### src/rtl/eqy_miter_monitor.sv
// Gold-vs-gate equivalence monitor: masked per-channel compare,
// sticky fail status, first-mismatch capture and saturating counters.
module eqy_miter_monitor #(
  parameter int NUM_CH       = 4,
  parameter int WIDTH        = 8,
  parameter int CNT_W        = 16,
  parameter int HOLDOFF      = 4,
  parameter int STOP_ON_FAIL = 1,
  localparam int CH_W = (NUM_CH > 1) ? $clog2(NUM_CH) : 1
) (
  input  logic                    clk,
  input  logic                    rst,
  input  logic                    arm_i,
  input  logic                    stop_i,
  input  logic                    valid_i,
  input  logic [NUM_CH*WIDTH-1:0] gold_i,
  input  logic [NUM_CH*WIDTH-1:0] gate_i,
  input  logic [NUM_CH*WIDTH-1:0] care_i,
  output logic                    busy_o,
  output logic                    fail_o,
  output logic                    pass_o,
  output logic [NUM_CH-1:0]       mis_vec_o,
  output logic [CH_W-1:0]         first_ch_o,
  output logic [CNT_W-1:0]        first_cyc_o,
  output logic [CNT_W-1:0]        check_cnt_o,
  output logic [CNT_W-1:0]        mis_cnt_o
);

  localparam int HW = (HOLDOFF > 0) ? $clog2(HOLDOFF + 1) : 1;
  localparam logic [CNT_W-1:0] MAX = '1;

  typedef enum logic [2:0] {
    S_IDLE, S_SETTLE, S_CHECK, S_FAIL, S_DONE
  } state_t;

  state_t            r_state, w_nxt;
  logic [NUM_CH-1:0] w_diff, r_diff;
  logic              r_s1_valid;
  logic [CH_W-1:0]   w_low;
  logic              w_any, w_hold_end;
  logic [HW-1:0]     r_hold;
  logic [CNT_W-1:0]  r_chk, r_mis, r_fcy;
  logic [NUM_CH-1:0] r_mvec;
  logic [CH_W-1:0]   r_fch;
  logic              r_fail;

  // Per-channel masked difference of the raw inputs
  always_comb begin
    w_diff = '0;
    for (int c = 0; c < NUM_CH; c++)
      w_diff[c] = |((gold_i[c*WIDTH +: WIDTH] ^ gate_i[c*WIDTH +: WIDTH])
                    & care_i[c*WIDTH +: WIDTH]);
  end

  // Stage 1: register the compare; arm drops a sample in flight
  always_ff @(posedge clk or posedge rst) begin
    if (rst) begin
      r_diff     <= '0;
      r_s1_valid <= 1'b0;
    end else begin
      r_diff     <= w_diff;
      r_s1_valid <= valid_i && !arm_i;
    end
  end

  // Lowest mismatching channel index of the registered compare
  always_comb begin
    w_low = '0;
    for (int c = NUM_CH - 1; c >= 0; c--)
      if (r_diff[c]) w_low = CH_W'(c);
  end

  assign w_any      = |r_diff;
  assign w_hold_end = (HOLDOFF > 0) && (r_hold == HW'(HOLDOFF - 1));

  // State register
  always_ff @(posedge clk or posedge rst) begin
    if (rst) r_state <= S_IDLE;
    else     r_state <= w_nxt;
  end

  // Next state; arm beats stop and every other condition
  always_comb begin
    w_nxt = r_state;
    if (arm_i) begin
      w_nxt = (HOLDOFF > 0) ? S_SETTLE : S_CHECK;
    end else begin
      unique case (r_state)
        S_SETTLE:
          if (stop_i)                        w_nxt = S_DONE;
          else if (r_s1_valid && w_hold_end) w_nxt = S_CHECK;
        S_CHECK:
          if (stop_i) w_nxt = S_DONE;
          else if ((STOP_ON_FAIL != 0) && r_s1_valid && w_any)
            w_nxt = S_FAIL;
        S_FAIL:
          if (stop_i) w_nxt = S_DONE;
        default: w_nxt = r_state;
      endcase
    end
  end

  // Holdoff count, check/mismatch counters and sticky status
  always_ff @(posedge clk or posedge rst) begin
    if (rst) begin
      r_hold <= '0;
      r_chk  <= '0;
      r_mis  <= '0;
      r_fcy  <= '0;
      r_fch  <= '0;
      r_mvec <= '0;
      r_fail <= 1'b0;
    end else if (arm_i) begin
      r_hold <= '0;
      r_chk  <= '0;
      r_mis  <= '0;
      r_fcy  <= '0;
      r_fch  <= '0;
      r_mvec <= '0;
      r_fail <= 1'b0;
    end else if (r_state == S_SETTLE && r_s1_valid) begin
      r_hold <= r_hold + 1'b1;
    end else if (r_state == S_CHECK && r_s1_valid) begin
      if (r_chk != MAX) r_chk <= r_chk + 1'b1;
      if (w_any) begin
        if (r_mis != MAX) r_mis <= r_mis + 1'b1;
        r_mvec <= r_mvec | r_diff;
        r_fail <= 1'b1;
        if (!r_fail) begin
          r_fch <= w_low;
          r_fcy <= r_chk;
        end
      end
    end
  end

  // State-decoded outputs
  always_comb begin
    busy_o = (r_state == S_SETTLE) || (r_state == S_CHECK);
    pass_o = (r_state == S_DONE) && !r_fail && (r_chk != '0);
  end

  assign fail_o      = r_fail;
  assign mis_vec_o   = r_mvec;
  assign first_ch_o  = r_fch;
  assign first_cyc_o = r_fcy;
  assign check_cnt_o = r_chk;
  assign mis_cnt_o   = r_mis;

endmodule
### config.mk
export PLATFORM = ihp-sg13g2
export DESIGN_NAME = eqy_miter_monitor
export DESIGN_NICKNAME = d
export VERILOG_FILES = /design/src/rtl/eqy_miter_monitor.sv
export SDC_FILE = /design/constraint.sdc
export NUM_CORES = 1
export LEC_CHECK = 0
export ABC_AREA = 1
export BUFFER_PORTS_ARGS = -buffer_cell sg13g2_buf_2
export CAP_MARGIN = 20
export CORE_ASPECT_RATIO = 0.8
export CORE_MARGIN = 20
export CORE_UTILIZATION = 50
export CTS_CLUSTER_DIAMETER = 200
export DETAILED_ROUTE_END_ITERATION = 10
export PLACE_DENSITY = 0.84
export SLEW_MARGIN = 10
export SYNTH_ARGS = -nofsm -noshare
export SYNTH_HDL_FRONTEND = slang
export SYNTH_SLANG_ARGS = --single-unit
### constraint.sdc
create_clock -name clk -period 2.3 [get_ports clk]
set_input_delay 0 -clock clk [delete_from_list [all_inputs] [get_ports clk]]
set_output_delay 0 -clock clk [all_outputs]
set_load 0.05 [all_outputs]
== Yosys cells after proc, flatten, opt, wreduce, memory -nomap -nowiden ==
Cells that the tools add are included.
Word-level totals
  bits in registers: 66
  output and inout bits: 57
Cells by class
  reductions and logical operators: 27
  muxes and demuxes: 40
  bitwise gates (word level): 9
  eq/ne operators: 12
  $add $sub $neg: 3
Operator list (number)
  16-bit 2-to-1 mux: 14
  16-bit by 1-bit adder with 16-bit output, second input constant: 2
  8-bit AND: 4
  16-bit != test, second input constant: 2
  8-bit OR reduction: 4
  8-bit bitwise XOR: 4
  3-bit 2-to-1 mux: 8
  2-bit 2-to-1 mux: 9
  4-bit 2-to-1 mux: 4
  16-bit nonzero test: 1
  4-bit AND reduction: 3
  2-bit nonzero test: 5
  3-bit by 2-bit equality test with 1-bit output, second input constant: 3
  3-bit case mux with 3 select lines: 1
  4-bit != test, second input constant: 2
  1-bit logical AND: 7
  3-bit AND reduction: 2
  1-bit 2-to-1 mux: 4
  2-bit != test, second input constant: 2
  4-bit bitwise OR: 1
  4-bit nonzero test: 1
  4-bit OR reduction: 1
  3-bit by 1-bit adder with 3-bit output, second input constant: 1
  3-bit by 1-bit equality test with 1-bit output, second input constant: 1
  other kinds (4): 5

== Longest topological paths before layout ==
Gate-level depths: netlist (run 1).
  word-level depth: 9
  depth in mapped cells: 14
  depth with buffers taken out: 12

== Worst setup path before layout (run 1) ==
OpenSTA, ideal clock, no wires.
  path kind: register to register
  from: register r_mis[0], in the netlist mis_cnt_o[0]
  to: register r_mis[4], in the netlist mis_cnt_o[4]
  cell stages (with the launch flop): 13
  slack: 0.347 ns
  clock period less this slack: 1.953 ns
  data required time: 2.181 ns
  data arrival time: 1.834 ns
  cell sequence: dfrbpq_1 nand3_1 nor2b_2 nand4_1 nor3_2 nand4_1 nor3_2 nand3b_1 buf_4 nand2_2 buf_16 nand2_2 nand2_2
Between the ends
  word-level cells in the longest chain between the ends: 6
  elaborated cells on any way between the ends: 9
RTL lines
  start, declared: line 42  | logic [CNT_W-1:0] r_chk, r_mis, r_fcy;
  start signal, assigned: line 126  | if (r_mis != MAX) r_mis <= r_mis + 1'b1;
  16-bit by 1-bit adder with 16-bit output: line 126
  16-bit 2-to-1 mux: line 126
  16-bit 2-to-1 mux: line 125  | if (w_any) begin
  16-bit 2-to-1 mux: line 123  | end else if (r_state == S_CHECK && r_s1_valid) begin
  16-bit 2-to-1 mux: line 121  | end else if (r_state == S_SETTLE && r_s1_valid) begin
  16-bit 2-to-1 mux: line 113  | end else if (arm_i) begin
Parallel ways exist; a longest one is shown, timed or not. The select of a mux whose other input is x is not followed.
A chain may end at the register's enable or synchronous reset.

== Worst setup path in the final report (run 1) ==
  from: register r_mis[0], in the netlist mis_cnt_o[0]
  to: register r_mis[10], in the netlist mis_cnt_o[10]
Same word-level chain as after synthesis.

==> results of run 1 <==
[sequential cells by signal (all words and copies together), names as in the netlist]
register and flops:
fail_o 1, first_ch_o 2, mis_vec_o 4, check_cnt_o 16, r_diff 4, r_s1_valid 1, r_hold 3, mis_cnt_o 16
first_cyc_o 16, r_state 3
[final cells by class]
type,instances,area [um2],share of cell area
Sequential cell,66,3230,0.363
Multi-Input combinational cell,340,3100,0.348
Timing Repair Buffer,199,1880,0.211
Clock buffer,17,392,0.0440
Inverter,43,234,0.0263
Clock inverter,14,76.2,0.00855
[per-stage QoR]
step / worst slack [ns] / util / hold slack [ns]
after CTS: 0.158 / 0.701 / 0.198
after global routing: 0.0177 / 0.702 / 0.188
after floorplan: 0.347 / - / 0.0901
final: 0.197 / 0.702 / 0.210
after global placement: 0.354 / 0.644 / 0.155
after detailed placement: 0.187 / 0.644 / 0.162
[kinds of logic after synthesis]
| family | after synthesis | synth area share |
|---|---|---|
| and+or+nand+nor | 230 | 0.291 |
| AOI/OAI and AO/OA | 94 | 0.134 |
| DFF | 66 | 0.480 |
| buffers and inverters | 58 | 0.0593 |
| xor gates and xnor gates | 15 | 0.0324 |
| muxes | 1 | 0.00270 |
[final timing paths]
path                              startpoint             end  slack (ns)  cells past startpoint
worst max-delay path            mis_cnt_o[0]   mis_cnt_o[10]        0.20                     11
worst min-delay path                 valid_i      r_s1_valid        0.21                      3
worst max register to register  mis_cnt_o[0]   mis_cnt_o[10]        0.20                     11
worst min register to register  mis_vec_o[1]    mis_vec_o[1]        0.29                      2
max in group asynchronous                rst  check_cnt_o[9]        1.19                      6
min in group asynchronous                rst  first_cyc_o[0]        0.36                      3
[metal layers]
| layer | vias up | track usage | wire [um] |
|---|---|---|---|
| Metal3 | 139 | 0.176 | 8980 |
| Metal1 | 2021 | - | - |
| Metal5 | - | 0 | 75 |
| Metal4 | 6 | 0.000779 | 620 |
| Metal2 | 1790 | 0.244 | 8590 |
[timing repair]
item                                    4_1_cts  5_1_grt
hold buffers                                 16        0
setup buffers                                 0        2
endpoints found under the setup margin        0        8
endpoints found under the hold margin        16        0
[power by group]
part / switching [uW] / total, uW / internal (uW)
Clock: 350 / 893 / 542
Combinational: 204 / 341 / 137
Sequential: 29.7 / 1630 / 1600
[worst min-delay path, stage by stage]
cell and delay [ns]:
dlygate4sd3_1 0.37, buf_2 0.08, nor2b_1 0.06
[cell usage in the layout (no fill, tap or decap), drive strengths merged]
cell type | netlist | routed
nand4 | 10 | 10
nor2b | 5 | 5
nand3b | 2 | 2
nor3 | 26 | 26
a21o | 11 | 11
and2 | 2 | 2
xor2 | 11 | 11
dlygate4sd3 | 0 | 16
a22oi | 4 | 4
nand3 | 24 | 24
nor4 | 8 | 8
nand2 | 112 | 112
mux2 | 1 | 1
dfrbpq | 66 | 66
nand2b | 2 | 2
buf | 15 | 200
inv | 43 | 57
a21oi | 30 | 30
o21ai | 49 | 49
xnor2 | 4 | 4
nor2 | 39 | 39
==> reports/qor.txt, run 1 <==
Status -> finished with violations
Failing checks -> max-fanout violations
# setup viols final -> 0
Worst skew pair latency -> 0.34 ns
Synthesized netlist cell count -> 464
Yosys reg bits -> 66
Post-synthesis sequential area ratio -> 0.480
Pwr dens -> 322 nW/um2
Worst-path cell chain -> nand3_1 > nor2b_2 > nand4_1 > nor3_2 > nand4_1 > nor3_2 > nand3b_1 > nand2_2 > buf_2 > nand2_1 > nand2_1
Synth cell count leaders -> 91 x nand2_1, 66 x dfrbpq_1, 49 x o21ai_1, 43 x inv_1, 39 x nor2_1
Leakage power -> 0.297 uW
Total gr overflow -> 0
Slew headroom -> 0.869
Area leader, netlist -> dfrbpq_1
Synth top area share -> 0.480
Final Power -> 2870 uW
Antenna violation net count after detailed routing -> 0
Synth area leaders -> dfrbpq_1 48%, nand2_1 9.8%, o21ai_1 6.6%, nor2_1 4.2%, a21oi_1 4.0%
Worst slew pin tran -> 0.329 ns
Final Cell Area -> 8910 um2
I/O pin total -> 158
Slowest cell on the critical path -> dfrbpq_1
Setup Skew -> 0.0124 ns
Clock sinks -> 66
Overall Global Routing Usage -> 0.103
Mapped Nets -> 565
Primary FF master, synth -> dfrbpq_1
Placed insts -> 630
Share of cells above drive strength 1 -> 0.297
Final wirelength -> 18300 um
Drc violations -> 0
Yosys synthesis warning count -> 1
Min Tclk post-route -> 2.10 ns
Largest net degree at the start of global routing -> 17
Number of cell rows -> 26
Final hold violation count -> 0
Worst Setup Start Kind -> flop
Max-fanout violation count -> 1
Initial antenna violation count -> 0
Port bufs -> 157
Number of buffers and inverters on the critical path -> 1
Worst path max stage delay -> 0.25 ns
MaxCap Viol Count -> 0
Fin. max-slew vios -> 0
Area Overhead vs Synth -> 32.4%
Vias post-DR -> 3956
Fin Setup TNS -> 0 ns
TritonCTS Buffers -> 17
Root Driver -> buf_4
CTS tree -> built
Post-DP HPWL -> 14300 um
Initial Util -> 0.530
Filler cells -> 624
Mean Syn Cell Area -> 14.5 um2
Post-cts gate resize count -> 0
Initial DRC count -> 307
Crit end category -> flop
Die H -> 144 um
# Taps -> 0
First-pass GRT wire length -> 27600 um
CTS H-tree depth -> 4
Most numerous cell in the Yosys netlist -> nand2_1
Vias/cell -> 5.83
Worst Path Max Fanout -> 8
VDD IR max -> 0.00595 V
Post-Layout Cell Count -> 679
CP required -> 2.52 ns
DRT Pass-1 Iters -> 5
Setup CP Type -> reg2reg
CTS clk-pin slew, worst paths -> 0.03 ns
Synth cell types -> 26
Vias in the first global route -> 4048
Class of the worst hold path -> in2reg
Period Utilization, post-route -> 0.914
RSZ-0062 raised after global routing -> no
Clk buf depth -> 2
Ant diodes -> 0
Routability congestion estimate -> 0.671
Die Span X -> 170 um
Die area -> 24400 um2
Fin nets -> 768
Mapped Area -> 6730 um2
Cell Area, Placed -> 8170 um2
Worst Path Arrival -> 2.32 ns
Cell family with most CP delay -> simple AND/OR/NAND/NOR gates
Max Freq -> 476 MHz
Avg WL per Cell -> 26.9 um
Core Region -> 12700 um2
No activity file was read; power rests on OpenSTA's default activity.
==> inputs of run 2 (changes only) <==
Settings changed: CORE_ASPECT_RATIO 0.8 to unset.
Clock period 2.3 ns to 2.7 ns, I/O delays scaled along.
==> run 2 against run 1 <==
The flow still finishes with violations (max-fanout violations). Via count fell by 2.8%. Cell count fell by 0.15%. Register-to-register slack improved by 0.11 ns. Hold slack got worse by 0.0028 ns.
==> reports/qor.txt, run 2 (synthesis results as in run 1) <==
Class of the worst hold path -> in2reg
Die area -> 24300 um2
Pwr dens -> 272 nW/um2
# setup viols final -> 0
I/O pin total -> 158
Ant diodes -> 0
Total setup buffers inserted after CTS -> 0
Min Tclk post-route -> 2.40 ns
Share of cells above drive strength 1 -> 0.295
Commonest non-fill, non-tap cell in the layout -> buf_2
Slew headroom -> 0.871
Most frequent cells in the layout -> 157 x buf_2, 91 x nand2_1, 66 x dfrbpq_1, 57 x inv_1, 49 x o21ai_1
Total gr overflow -> 0
Worst-path cell chain -> nand3_1 > nor2b_2 > nand4_1 > nor3_2 > nand4_1 > nor3_2 > nand3b_1 > nand2_2 > buf_1 > nand2_1 > nand2_1
Number of cell rows -> 29
DRT Pass-1 Iters -> 4
Post-cts gate resize count -> 0
Final wirelength -> 17000 um
Post-DP HPWL -> 13600 um
MaxCap Viol Count -> 0
First-pass GRT wire length -> 26200 um
Max Freq -> 417 MHz
CP required -> 2.91 ns
Worst Path Max Fanout -> 8
Vias in the first global route -> 3982
Fin nets -> 767
Register area -> 3230 um2
Vias/cell -> 5.67
Initial Util -> 0.531
Final Power -> 2420 uW
Hold path endpoint -> r_s1_valid
FF-to-FF Start -> mis_cnt_o[0]
Worst path max stage delay -> 0.31 ns
Crit end category -> flop
Routability congestion estimate -> 0.688
Largest net degree at the start of global routing -> 17
Clock sinks -> 66
TritonCTS Buffers -> 17
Length in cells of the worst reg-to-reg path -> 11
Overall Global Routing Usage -> 0.0960
Clk buf depth -> 2
Setup CP Type -> reg2reg
Antenna violation net count after detailed routing -> 0
Final hold violation count -> 0
# Taps -> 0
Root Driver -> buf_4
Multi-input logic area -> 3100 um2
Drc violations -> 0
Reg2reg setup slack -> 0.30 ns
Hold_sp -> valid_i
Fin. max-slew vios -> 0
Setup Skew -> 0.00584 ns
Worst skew pair latency -> 0.33 ns
Max-fanout violation count -> 1
Area Overhead vs Synth -> 32.2%
Fin Hold WS -> 0.207 ns
Slowest cell on the critical path -> nand3b_1
Worst Setup Start Kind -> flop
Port bufs -> 157
CTS clk-pin slew, worst paths -> 0.03 ns
RSZ-0062 raised after global routing -> no
Die H -> 156 um
FF-to-FF End -> mis_cnt_o[10]
Filler cells -> 645
VDD IR max -> 0.00485 V
CTS H-tree depth -> 4
Number of buffers and inverters on the critical path -> 1
Failing checks -> max-fanout violations
Fin Setup TNS -> 0 ns
Vias post-DR -> 3845
Status -> finished with violations
Worst slew pin tran -> 0.324 ns
Die Span X -> 156 um
Avg WL per Cell -> 25.0 um
Initial antenna violation count -> 0
CTS tree -> built
Cell family with most CP delay -> simple AND/OR/NAND/NOR gates
Initial DRC count -> 214
Period Utilization, post-route -> 0.888
Worst Path Arrival -> 2.60 ns
Hold Path Stages -> 3
Leakage power -> 0.291 uW
Core Region -> 12700 um2
[run 2: worst reg2reg max path: stages, from the launching register on]
cell      delay [ns]
dfrbpq_1        0.25
nand3_1         0.18
nor2b_2         0.11
nand4_1         0.21
nor3_2          0.17
nand4_1         0.27
nor3_2          0.21
nand3b_1        0.31
nand2_2         0.21
buf_1           0.23
nand2_1         0.08
nand2_1         0.05
[run 2: timing repair]
action                     4_1_cts  5_1_grt
hold endpoints to repair        10        0
hold buffers                    16        0
setup endpoints to repair        0        0
[run 2: per-layer routing]
layer,wire length [um],part of all wire,vias to the layer above,global-route usage
Metal1,-,-,2019,-
Metal5,25,0.0015,-,0
Metal2,8000,0.47,1689,0.224
Metal4,513,0.030,6,0.000760
Metal3,8420,0.50,131,0.166
[run 2: area by class of cell]
cell class / instances / area share
Inverter: 43 / 0.0263
Timing Repair Buffer: 198 / 0.210
Clock buffer: 17 / 0.0440
Clock inverter: 14 / 0.00856
Sequential cell: 66 / 0.363
Multi-Input combinational cell: 340 / 0.348
[run 2: worst max-delay path by stage]
stage	start	end	slack [ns]	cells after the start
2_1_floorplan	mis_cnt_o[0]	mis_cnt_o[4]	0.75	12
3_3_place_gp	mis_cnt_o[0]	mis_cnt_o[10]	0.54	11
3_5_place_dp	mis_cnt_o[0]	mis_cnt_o[10]	0.36	11
4_1_cts	mis_cnt_o[0]	mis_cnt_o[10]	0.34	11
5_1_grt	mis_cnt_o[0]	mis_cnt_o[10]	0.03	11
6_report	mis_cnt_o[0]	mis_cnt_o[10]	0.30	11
[run 2: per-stage QoR]
step            util  cells  instance area (um2)  setup slack, ns
3_3_place_gp   0.644    631                 8170            0.542
5_1_grt        0.702    678                 8900           0.0280
4_1_cts        0.702    678                 8900            0.336
3_5_place_dp   0.644    631                 8170            0.356
2_1_floorplan      -    464                 6730            0.747
6_report       0.702    678                 8900            0.303
[run 2: power breakdown]
| part | switching [uW] | internal, uW | total (uW) |
|---|---|---|---|
| Clock | 287 | 461 | 748 |
| Sequential | 24.6 | 1370 | 1390 |
| Combinational | 168 | 116 | 285 |
